**src/rtl/bist_pattern_gen.sv**
```systemverilog
// rtl/bist_pattern_gen.sv - LFSR BIST pattern generator with valid/ready output handshake
// Fibonacci or Galois LFSR; a zero seed or zero next state is replaced by SEED and flagged.
module bist_pattern_gen #(
  parameter int              WIDTH  = 8,
  parameter logic [WIDTH-1:0] TAPS  = 8'hB8,
  parameter logic [WIDTH-1:0] SEED  = 8'h01,
  parameter int              GALOIS = 0,
  parameter int              CW     = 16
) (
  input  logic             clk,
  input  logic             rst,
  input  logic             start,
  input  logic             abort,
  input  logic             seed_sel,
  input  logic [WIDTH-1:0] seed_in,
  input  logic [CW-1:0]    cnt_max,
  input  logic             pat_ready,
  output logic [WIDTH-1:0] pat,
  output logic             pat_valid,
  output logic [CW-1:0]    pat_idx,
  output logic             busy,
  output logic             done,
  output logic             lockup
);

  typedef enum logic [1:0] {
    IDLE = 2'd0,
    RUN  = 2'd1,
    DONE = 2'd2
  } state_t;

  state_t           state;
  logic [WIDTH-1:0] q;
  logic [CW-1:0]    cnt_lat;
  logic [WIDTH-1:0] step;
  logic [WIDTH-1:0] seed_pick;
  logic             step_zero;
  logic             seed_zero;
  logic             last_accept;

  always_comb begin
    step = '0;
    if (GALOIS != 0) begin
      step = {q[WIDTH-2:0], 1'b0} ^ (q[WIDTH-1] ? TAPS : '0);
    end else begin
      step = {q[WIDTH-2:0], ^(q & TAPS)};
    end
  end

  assign seed_pick   = seed_sel ? seed_in : SEED;
  assign seed_zero   = (seed_pick == '0);
  assign step_zero   = (step == '0);
  assign last_accept = (pat_idx == cnt_lat - CW'(1));
  assign pat         = q;

  always_ff @(posedge clk or posedge rst) begin
    if (rst) begin
      state     <= IDLE;
      q         <= SEED;
      cnt_lat   <= '0;
      pat_idx   <= '0;
      pat_valid <= 1'b0;
      busy      <= 1'b0;
      done      <= 1'b0;
      lockup    <= 1'b0;
    end else begin
      case (state)
        IDLE, DONE: begin
          // abort wins over a simultaneous start
          if (abort) begin
            state     <= IDLE;
            pat_valid <= 1'b0;
            busy      <= 1'b0;
            done      <= 1'b0;
          end else if (start) begin
            q       <= seed_zero ? SEED : seed_pick;
            lockup  <= seed_zero;
            cnt_lat <= cnt_max;
            pat_idx <= '0;
            if (cnt_max == '0) begin
              state     <= DONE;
              pat_valid <= 1'b0;
              busy      <= 1'b0;
              done      <= 1'b1;
            end else begin
              state     <= RUN;
              pat_valid <= 1'b1;
              busy      <= 1'b1;
              done      <= 1'b0;
            end
          end
        end
        RUN: begin
          if (abort) begin
            state     <= IDLE;
            pat_valid <= 1'b0;
            busy      <= 1'b0;
            done      <= 1'b0;
          end else if (pat_ready) begin
            if (last_accept) begin
              state     <= DONE;
              pat_valid <= 1'b0;
              busy      <= 1'b0;
              done      <= 1'b1;
            end else begin
              pat_idx <= pat_idx + CW'(1);
              q       <= step_zero ? SEED : step;
              if (step_zero) lockup <= 1'b1;
            end
          end
        end
        default: begin
          state     <= IDLE;
          pat_valid <= 1'b0;
          busy      <= 1'b0;
          done      <= 1'b0;
        end
      endcase
    end
  end

endmodule

```
**config.mk**
```make
export PLATFORM = asap7
export DESIGN_NAME = bist_pattern_gen
export DESIGN_NICKNAME = d
export VERILOG_FILES = /design/src/rtl/bist_pattern_gen.sv
export SDC_FILE = /design/constraint.sdc
export NUM_CORES = 1
export LEC_CHECK = 0
export BUFFER_PORTS_ARGS = -buffer_cell BUFx2_ASAP7_75t_R
export CAP_MARGIN = 20
export CORE_UTILIZATION = 45
export CORNER = BC
export CTS_CLUSTER_DIAMETER = 50
export CTS_CLUSTER_SIZE = 8
export DETAILED_ROUTE_END_ITERATION = 8
export PLACE_DENSITY = 0.77
export SKIP_LAST_GASP = 1
export SLEW_MARGIN = 20
export SYNTH_ARGS = -nofsm -noshare
export SYNTH_HDL_FRONTEND = slang
export SYNTH_SLANG_ARGS = --single-unit
```
**constraint.sdc**
```tcl
# times in ps, capacitances in fF
create_clock -name clk -period 370 [get_ports clk]
set_clock_uncertainty 5 [all_clocks]
set_input_delay 92.5 -clock clk [delete_from_list [all_inputs] [get_ports clk]]
set_output_delay 92.5 -clock clk [all_outputs]
set_load 1 [all_outputs]
```
==> results of run 1 <==
[layer usage]
| layer | vias to the layer above | part of all wire |
|---|---|---|
| M5 | 0 | 0.034 |
| M3 | 272 | 0.51 |
| M7 | - | 0 |
| M6 | 0 | 0 |
| M4 | 45 | 0.10 |
| M1 | 1430 | - |
| M2 | 2131 | 0.35 |
[sequential cells by signal, summed over array words and instances, names as in the netlist]
signal	cells
done	1
lockup	1
cnt_lat	16
pat	8
state	1
pat_idx	16
[logic make-up (layout without fill, tap and decap cells)]
kind of cell              count (synthesis)  after routing  share of synthesized area
DFF                                      43             43                      0.335
and+or+nand+nor                         141            141                      0.277
buffers and inverters                    64            109                     0.0820
xor gates and xnor gates                 24             24                     0.0790
AOI/OAI and AO/OA                        88             88                      0.227
other                                     1             43                   0.000898
[worst max-delay path, delay by kind of cell, from the launching register on]
family / cells / cell delay [ps]
compound gates: 3 / 51
buf+inv: 2 / 60
flops: 1 / 60
simple gates: 4 / 140
[power by group through the flow]
stage	combinational [mW]	clock, mW	sequential, mW
after floorplan	0.347	0	0.263
after global placement	0.379	0	0.293
after detailed placement	0.384	0	0.294
after CTS	0.385	0.105	0.290
after global routing	0.401	0.110	0.295
final	0.384	0.104	0.291
[cell type report]
| type | instances | share of cell area |
|---|---|---|
| clock buffer | 6 | 0.0107 |
| clock inverter | 2 | 0.00313 |
| inverter | 39 | 0.0305 |
| multi-input combinational | 253 | 0.508 |
| sequential | 43 | 0.292 |
| tap | 76 | 0.0397 |
| tie | 43 | 0.0337 |
| timing repair buffer | 62 | 0.0822 |
[cells in the mapped netlist, types with 2 or more instances]
| master | n | area (µm²) |
|---|---|---|
| OA21x2 | 21 | 2.14 |
| XNOR2x2 | 17 | 2.73 |
| XOR2x2 | 7 | 1.12 |
| OR5x1 | 5 | 0.583 |
| INVx1 | 39 | 1.71 |
| OR2x2 | 11 | 0.962 |
| OR4x1 | 16 | 1.63 |
| AND3x1 | 11 | 0.962 |
| OA31x2 | 2 | 0.437 |
| OR3x1 | 26 | 2.27 |
| AOI211x1 | 2 | 0.350 |
| BUFx2 | 19 | 1.39 |
| OAI21x1 | 11 | 1.28 |
| OA211x2 | 4 | 0.467 |
| OA222x2 | 7 | 1.22 |
| NAND3x1 | 5 | 0.802 |
| AND2x2 | 13 | 1.14 |
| AO31x2 | 2 | 0.467 |
| AO21x1 | 9 | 0.787 |
| DFFASRHQNx1 | 43 | 16.3 |
| OAI22x1 | 2 | 0.292 |
| AO22x2 | 7 | 1.02 |
| NOR2x1 | 10 | 0.875 |
| AND5x1 | 3 | 0.350 |
| BUFx6f | 3 | 0.437 |
| NAND2x1 | 24 | 2.10 |
| AO32x1 | 8 | 0.933 |
| AO221x1 | 4 | 0.583 |
| AOI21x1 | 9 | 1.05 |
| AND4x1 | 15 | 1.53 |
[final timing paths]
check                           startpoint          to  slack (ps)  depth (start not counted)
worst min-delay path                pat[0]      pat[0]          38                          1
worst max register to register  cnt_lat[0]      pat[0]          34                          9
worst min register to register      pat[0]      pat[0]          38                          1
min in group asynchronous              rst  cnt_lat[2]          76                          2
worst max-delay path            cnt_lat[0]      pat[0]          34                          9
max in group asynchronous              rst        done         206                          3
[metrics by stage]
step | setup WS (ps) | hold WS [ps] | utilization | power, mW | cell area (µm²)
6_report | 34.4 | 38.0 | 0.525 | 0.778 | 55.9
5_1_grt | 27.0 | 40.3 | 0.525 | 0.807 | 55.9
4_1_cts | 37.3 | 38.1 | 0.525 | 0.779 | 55.9
3_5_place_dp | 43.4 | 37.3 | 0.518 | 0.678 | 55.1
3_3_place_gp | 48.6 | 37.5 | 0.518 | 0.672 | 55.1
2_1_floorplan | 69.9 | 35.0 | - | 0.610 | 50.6
==> results_dict.tcl, run 1 <==
set metrics [dict create \
    status "finished clean" \
    fin_crit_sh 0.907 \
    place_hpwl_um 791 \
    path_max_fanout 19 \
    seqPwrFrac 0.374 \
    grt_max_degree 34 \
    worst_slew_pin_slew_ps 148 \
    cts_buffer_depth 2 \
    numPortBuffers 57 \
    die_y_um 12.4 \
    vias 3878 \
    fin_crit_ps 336 \
    swShare 0.396 \
    nNetsFinal 477 \
    syn_area_per_cell_um2 0.135 \
    routed_wl_um 1030 \
    antenna_left 0 \
    area_growth_pct 14.6 \
    setup_viol 0 \
    rows 38 \
    switching_power_mw 0.308 \
    drive_above_1_share 0.362 \
    rsz0062_at_grt "false" \
    fin_tns_setup_ps 0 \
    firstDrtPassIters 4 \
    slew_viol_final 0 \
    grt_use_total 0.0827 \
    hp-class "reg -> reg" \
    cp-start-kind "flop" \
    diodes 0 \
    path_class "reg -> reg" \
    cpMaxStageDelayCell "DFFASRHQNx1" \
    drt-initial-drc-count 139 \
    async_reset_ff_frac 1.00 \
    wl_m4_um 107 \
    overflow 0 \
    use_m3 0.174 \
    die_area_um2 154 \
    power_frac_clock 0.133 \
    drv_cap 0 \
    holdBufCountCts 0 \
    root_buffer "BUFx2" \
    final_common_cell "BUFx2" \
    tritoncts "built" \
    wl_m2_um 363 \
    place.gp.congestion 0.557 \
    fin_cells 524 \
    viasPerCell 7.40 \
    busiest_layer "M2" \
    start_util 0.458 \
    seq_area_um2 16.3 \
    p_leak_nw 28.6 \
    worstPathRequired_ps 393 \
    grt_pass1_wl_um 1670 \
    io_pins 58 \
    grt_pass1_vias 3699 \
    synth-seq-cells 43 \
    p_per_area_nw_per_um2 13900 \
    p_comb_frac 0.493 \
    ys_seq_area_frac 0.335 \
    postCtsResizedCells 0 \
    postCtsSetupBuffers 0 \
    core_region_area_um2 106 \
    grt_use_m4 0.0289 \
    p_int_mw 0.470 \
    ys_warn_count 1 \
    crit_arrival_ps 359 \
    clkSinkCount 43 \
    wire_per_inst_um 1.97 \
    mostFrequentLayoutCells "62 x BUFx2, 43 x DFFASRHQNx1, 43 x TIEHIx1, 39 x INVx1, 26 x OR3x1" \
    cp-end-kind "flop" \
    die_x_um 12.4 \
    peakVddDrop_mv 4.22 \
    yosysUniqueCellTypes 36 \
    crit_path_max_incr_delay_ps 60 \
    slew_headroom 0.538 \
    synth-main-ff-cell "DFFASRHQNx1" \
    clk_latency_ps 43 \
    clkSlewWorstSetupHoldPaths_ps 33 \
    numCtsBuffers 5 \
    fmax_mhz 2980 \
    fill_cells 576 \
    drc 0 \
    dp_cells 516 \
    path_cells "AND4x1, BUFx3, AOI21x1, OR3x1, OR4x1, OR5x2, BUFx3, OA211x2, AOI21x1" \
    syn_area_um2 48.7 \
    synthCells 361 \
    dr_wl_m3_um 526 \
    multi_input_area_um2 28.4 \
    timing_hold_violations_final 0 \
    htreeDepth 2 \
    grt_use_m2 0.179 \
]
Power figures use the tool's default switching activity.
==> run 2, diff against run 1 <==
--- a/config.mk
+++ b/config.mk
@@ -5,6 +5,7 @@
 export SDC_FILE = /design/constraint.sdc
 export NUM_CORES = 1
 export LEC_CHECK = 0
+export ABC_AREA = 1
 export BUFFER_PORTS_ARGS = -buffer_cell BUFx2_ASAP7_75t_R
 export CAP_MARGIN = 20
 export CORE_UTILIZATION = 45
==> run 2 against run 1 <==
Compared with the run above: worst setup slack better by 15 ps; cell area up 3.4%; power down 3.8%; largest cell class unchanged; critical path depth up 3; die area up 2.1%; global-route usage down 0.72 points; synthesized area up 2.5%; highest routed layer unchanged; flip-flop and latch count unchanged; non-clock buffer count down 1; critical endpoint is now pat_idx[2]; sequential power down 9.3%; final cell count up 7.8%; clock power up 5%.
==> results_dict.tcl, run 2 <==
set metrics [dict create \
    holdBufCountCts 0 \
    crit_arrival_ps 341 \
    async_reset_ff_frac 1.00 \
    grt_use_total 0.0755 \
    antenna_left 0 \
    wire_per_inst_um 1.63 \
    syn_area_um2 49.9 \
    timing_hold_violations_final 0 \
    root_buffer "BUFx2" \
    wl_m2_um 319 \
    slew_viol_final 0 \
    core_region_area_um2 107 \
    synth_top_area_cell "DFFASRHQNx1" \
    viasPerCell 6.26 \
    fill_cells 594 \
    p_per_area_nw_per_um2 13000 \
    clkSlewWorstSetupHoldPaths_ps 28 \
    cp-start-kind "flop" \
    postCtsSetupBuffers 0 \
    synth-main-ff-cell "DFFASRHQNx1" \
    mostFrequentLayoutCells "69 x NAND2x1, 62 x BUFx2, 60 x INVx1, 43 x DFFASRHQNx1, 43 x TIEHIx1" \
    wl_m4_um 83 \
    routed_wl_um 919 \
    numPortBuffers 57 \
    p_leak_nw 29.8 \
    fin_tns_setup_ps 0 \
    synth_common_cells "69 x NAND2x1, 60 x INVx1, 43 x DFFASRHQNx1, 41 x OAI21x1, 31 x AND3x1" \
    drc 0 \
    peakVddDrop_mv 4.10 \
    clkSinkCount 43 \
    grt_pass1_wl_um 1530 \
    cp-end-kind "flop" \
    ys_warn_count 1 \
    setup_viol 0 \
    cts_buffer_depth 2 \
    numCtsBuffers 5 \
    overflow 0 \
    start_util 0.464 \
    die_x_um 12.5 \
    yosysUniqueCellTypes 27 \
    vias 3538 \
    rsz0062_at_grt "false" \
    status "finished clean" \
    nNetsFinal 518 \
    drt-initial-drc-count 86 \
    drv_cap 0 \
    clk_latency_ps 41 \
    path_max_fanout 45 \
    postCtsResizedCells 0 \
    slew_headroom 0.536 \
    fin_crit_ps 320 \
    rows 38 \
    finish.instance_area_um2 57.7 \
    synthCells 395 \
    place_hpwl_um 747 \
    tritoncts "built" \
    hp-class "reg -> reg" \
    fin_crit_sh 0.866 \
    worst_slew_pin_slew_ps 148 \
    holdWs_ps 33.7 \
    grt_pass1_vias 3463 \
    htreeDepth 2 \
    diodes 0 \
    syn_area_per_cell_um2 0.126 \
    drive_above_1_share 0.243 \
    yosys.area.top_type_share 0.327 \
    io_pins 58 \
    fmax_mhz 3120 \
    final_common_cell "NAND2x1" \
    ys_seq_area_frac 0.327 \
    path_class "reg -> reg" \
    synth_most_common_cell "NAND2x1" \
    grt_max_degree 46 \
    die_area_um2 157 \
    place.gp.congestion 0.543 \
    synth_area_leaders "DFFASRHQNx1 33%, NAND2x1 12%, OAI21x1 9.6%, AND3x1 5.4%, INVx1 5.3%" \
    dr_wl_m3_um 477 \
    synth-seq-cells 43 \
    firstDrtPassIters 4 \
    die_y_um 12.5 \
    placed_cell_area_um2 56.9 \
    area_growth_pct 15.7 \
    worstPathRequired_ps 391 \
]
-- run 2: cell count changes after synthesis, sizes merged, moves of 9 or more --
| cell | change |
|---|---|
| AND3 | +20 |
| AND4 | -15 |
| AO21 | +12 |
| INV | +21 |
| NAND2 | +52 |
| NOR2 | +18 |
| OA21 | -9 |
| OAI21 | +30 |
| OR2 | -11 |
| OR3 | -26 |
| OR4 | -12 |
| XNOR2 | -13 |
| XOR2 | +11 |
-- run 2: critical path, stage by stage, from the launching register on --
cell and delay, ps:
DFFASRHQNx1 64, NAND2x2 23, NOR2x2 21, NAND3x1 22, XOR2x2 26, NAND3x1 12, NOR2x1 13, NAND2x2 11
NOR2x1 13, AOI21x1 12, BUFx6f 27, NAND2x1 16, OAI21x1 9
-- run 2: cell type report --
cell class                 instances  area [µm²]  area share
clock inverter                     1      0.0729     0.00126
multi-input combinational        274        29.3       0.508
tie                               43        1.88      0.0326
tap                               76        2.22      0.0384
clock buffer                       7       0.773      0.0134
sequential                        43        16.3       0.282
inverter                          60        2.62      0.0455
timing repair buffer              61        4.56      0.0790
-- run 2: per-stage QoR --
step	setup WS, ps	total power [mW]	util	instances
floorplan	81.2	0.589	-	437
global placement	74.7	0.642	0.529	557
detailed placement	68.3	0.645	0.529	557
CTS	63.0	0.754	0.537	565
global route	43.6	0.779	0.537	565
finish	49.7	0.749	0.537	565
-- run 2: report_power, final --
group          total (mW)  switching [mW]  internal, mW
clock network       0.109          0.0582        0.0504
logic               0.376           0.196         0.181
registers           0.264          0.0642         0.199
-- run 2: final timing paths --
path,start,to,slack [ps],cells past startpoint
setup / recovery,cnt_lat[1],pat_idx[2],50,12
hold / removal,pat_idx[4],pat_idx[4],34,1
setup reg to reg,cnt_lat[1],pat_idx[2],50,12
hold reg to reg,pat_idx[4],pat_idx[4],34,1
max in group asynchronous,rst,cnt_lat[7],210,3
min in group asynchronous,rst,pat[2],74,2
-- run 2: cells by family after synthesis --
group,count (synthesis),share of synthesized area
compound gates,86,0.186
buf+inv,77,0.0856
other cells,1,0.000876
flops,43,0.327
simple gates,166,0.329
xor+xnor,22,0.0713
-- run 2: metal layers --
layer	track usage	part of all wire	vias up
M5	0.0237	0.041	0
M3	0.164	0.52	184
M6	0	0	0
M4	0.0151	0.090	42
M1	-	-	1403
M2	0.163	0.35	1909
M7	0	0	-
==> run 3, diff against run 2 <==
--- a/config.mk
+++ b/config.mk
@@ -10,6 +10,7 @@
 export CAP_MARGIN = 20
 export CORE_UTILIZATION = 45
 export CORNER = BC
+export CTS_BUF_LIST = BUFx16f_ASAP7_75t_R
 export CTS_CLUSTER_DIAMETER = 50
 export CTS_CLUSTER_SIZE = 8
 export DETAILED_ROUTE_END_ITERATION = 8
==> constraint.sdc (replaced) <==
# times in ps, capacitances in fF
create_clock -name clk -period 342 [get_ports clk]
set_clock_uncertainty 5 [all_clocks]
set_input_delay 85.5 -clock clk [delete_from_list [all_inputs] [get_ports clk]]
set_output_delay 85.5 -clock clk [all_outputs]
set_load 2 [all_outputs]
==> run 3 against run 2 <==
Compared with the run above: sequential power up 9.1%; die area did not move; combinational power is 11% higher; global-route usage about the same; final cell count grew 0.53%; clock power grew 110%; worst hold slack got worse by 0.081 ps; cell area increased by 2.2%; register-to-register slack got worse by 22 ps; first-iteration DRC count shrank 58%; critical path type unchanged; critical endpoint unchanged; largest cell class unchanged; largest power group unchanged.
==> results_dict.tcl, run 3 (synthesized netlist as in run 2, its figures left out) <==
set metrics [dict create \
    drc 0 \
    fmax_mhz 3180 \
    htreeDepth 2 \
    path_buf_inv 1 \
    cts_buffer_depth 2 \
    postCtsResizedCells 0 \
    core_region_area_um2 107 \
    clkSlewWorstSetupHoldPaths_ps 11 \
    fin_crit_sh 0.918 \
    diodes 0 \
    grt_pass1_vias 3442 \
    p_per_area_nw_per_um2 15800 \
    power_frac_clock 0.240 \
    routed_wl_um 949 \
    viasPerCell 6.28 \
    postCtsSetupBuffers 0 \
    p_leak_nw 31.4 \
    grt_pass1_wl_um 1530 \
    slew_headroom 0.557 \
    cpMaxStageDelayCell "DFFASRHQNx1" \
    die_area_um2 157 \
    path_class "reg -> reg" \
    worst_slew_pin_slew_ps 142 \
    status "finished clean" \
    cp-start-kind "flop" \
    seqPwrFrac 0.310 \
    fin_crit_ps 314 \
    fill_cells 546 \
    peakVddDrop_mv 4.40 \
    crit_path_max_incr_delay_ps 60 \
    numCtsBuffers 5 \
    grt_use_total 0.0757 \
    wl_m4_um 75 \
    rsz0062_at_grt "false" \
    numPortBuffers 57 \
    firstDrtPassIters 3 \
    switching_power_mw 0.378 \
    clk_latency_ps 33 \
    root_buffer "BUFx16f" \
    cp-end-kind "flop" \
    antenna_left 0 \
    overflow 0 \
    worstPathRequired_ps 355 \
    fin_cells 568 \
    final_common_cell "NAND2x1" \
    path_cells "NAND2x2, NOR2x2, NAND3x1, XOR2x2, NAND3x1, NOR2x1, NAND2x2, NOR2x1, AOI21x1, BUFx6f, NAND2x1, OAI21x1" \
    place_hpwl_um 756 \
    holdBufCountCts 0 \
    place.gp.congestion 0.551 \
    dr_wl_m3_um 485 \
    p_int_mw 0.553 \
    worst-r2r-setup-slack_ps 28 \
    clkSinkCount 43 \
    die_y_um 12.5 \
    crit_family "simple AND/OR/NAND/NOR gates" \
    start_util 0.464 \
    vias 3569 \
    dp_cells 560 \
    swShare 0.406 \
    path_max_fanout 45 \
    crit_arrival_ps 327 \
    setup_ws_ps 27.9 \
    tritoncts "built" \
    fin_tns_setup_ps 0 \
    grt_max_degree 46 \
    mostFrequentLayoutCells "69 x NAND2x1, 60 x INVx1, 57 x BUFx2, 43 x DFFASRHQNx1, 43 x TIEHIx1" \
    setup_viol 0 \
    wire_per_inst_um 1.67 \
    pre_cts_ws_ps 39.5 \
    timing_hold_violations_final 0 \
    slew_viol_final 0 \
    die_x_um 12.5 \
    hp-class "reg -> reg" \
    wl_m2_um 343 \
    p_comb_frac 0.450 \
    rows 38 \
    drt-initial-drc-count 36 \
    drv_cap 0 \
    drive_above_1_share 0.248 \
    area_growth_pct 18.3 \
    nNetsFinal 521 \
    io_pins 58 \
]
-- run 3: layer usage --
layer,track usage,part of all wire,up-vias
M5,0.0275,0.047,0
M2,0.167,0.36,1929
M1,-,-,1407
M3,0.161,0.51,185
M6,0,0,0
M7,0,0,-
M4,0.0133,0.079,48
-- run 3: final cells by class --
type,count,area [µm²],area share
tie cells,43,1.88,0.0319
inverters,60,2.62,0.0445
repair buffers,64,4.83,0.0817
clock buffers,5,1.60,0.0272
clock inverters,3,0.277,0.00469
well taps,76,2.22,0.0375
flip-flops and latches,43,16.3,0.276
multi-input cells,274,29.3,0.496
-- run 3: power groups by stage --
stage	combinational (mW)	clock, mW	sequential (mW)
global route	0.438	0.230	0.293
CTS	0.421	0.225	0.289
global placement	0.415	0	0.290
finish	0.419	0.224	0.288
floorplan	0.370	0	0.277
detailed placement	0.418	0	0.292
-- run 3: path summary, 6_finish.rpt --
path                          endpoint  cells past startpoint  startpoint
setup reg to reg            pat_idx[2]                     12  cnt_lat[1]
setup / recovery            pat_idx[2]                     12  cnt_lat[1]
max in group asynchronous  cnt_lat[13]                      3         rst
hold reg to reg             pat_idx[4]                      1  pat_idx[4]
min in group asynchronous       pat[2]                      2         rst
hold / removal              pat_idx[4]                      1  pat_idx[4]
-- run 3: per-stage QoR --
stage / hold slack, ps / area (µm²) / total power [mW] / utilization
final: 33.6 / 59.0 / 0.931 / 0.549
after global routing: 34.7 / 59.0 / 0.961 / 0.549
after CTS: 33.5 / 59.0 / 0.935 / 0.549
after detailed placement: 33.3 / 57.2 / 0.709 / 0.532
after global placement: 33.2 / 57.2 / 0.705 / 0.532
after floorplan: 31.9 / 51.8 / 0.647 / -
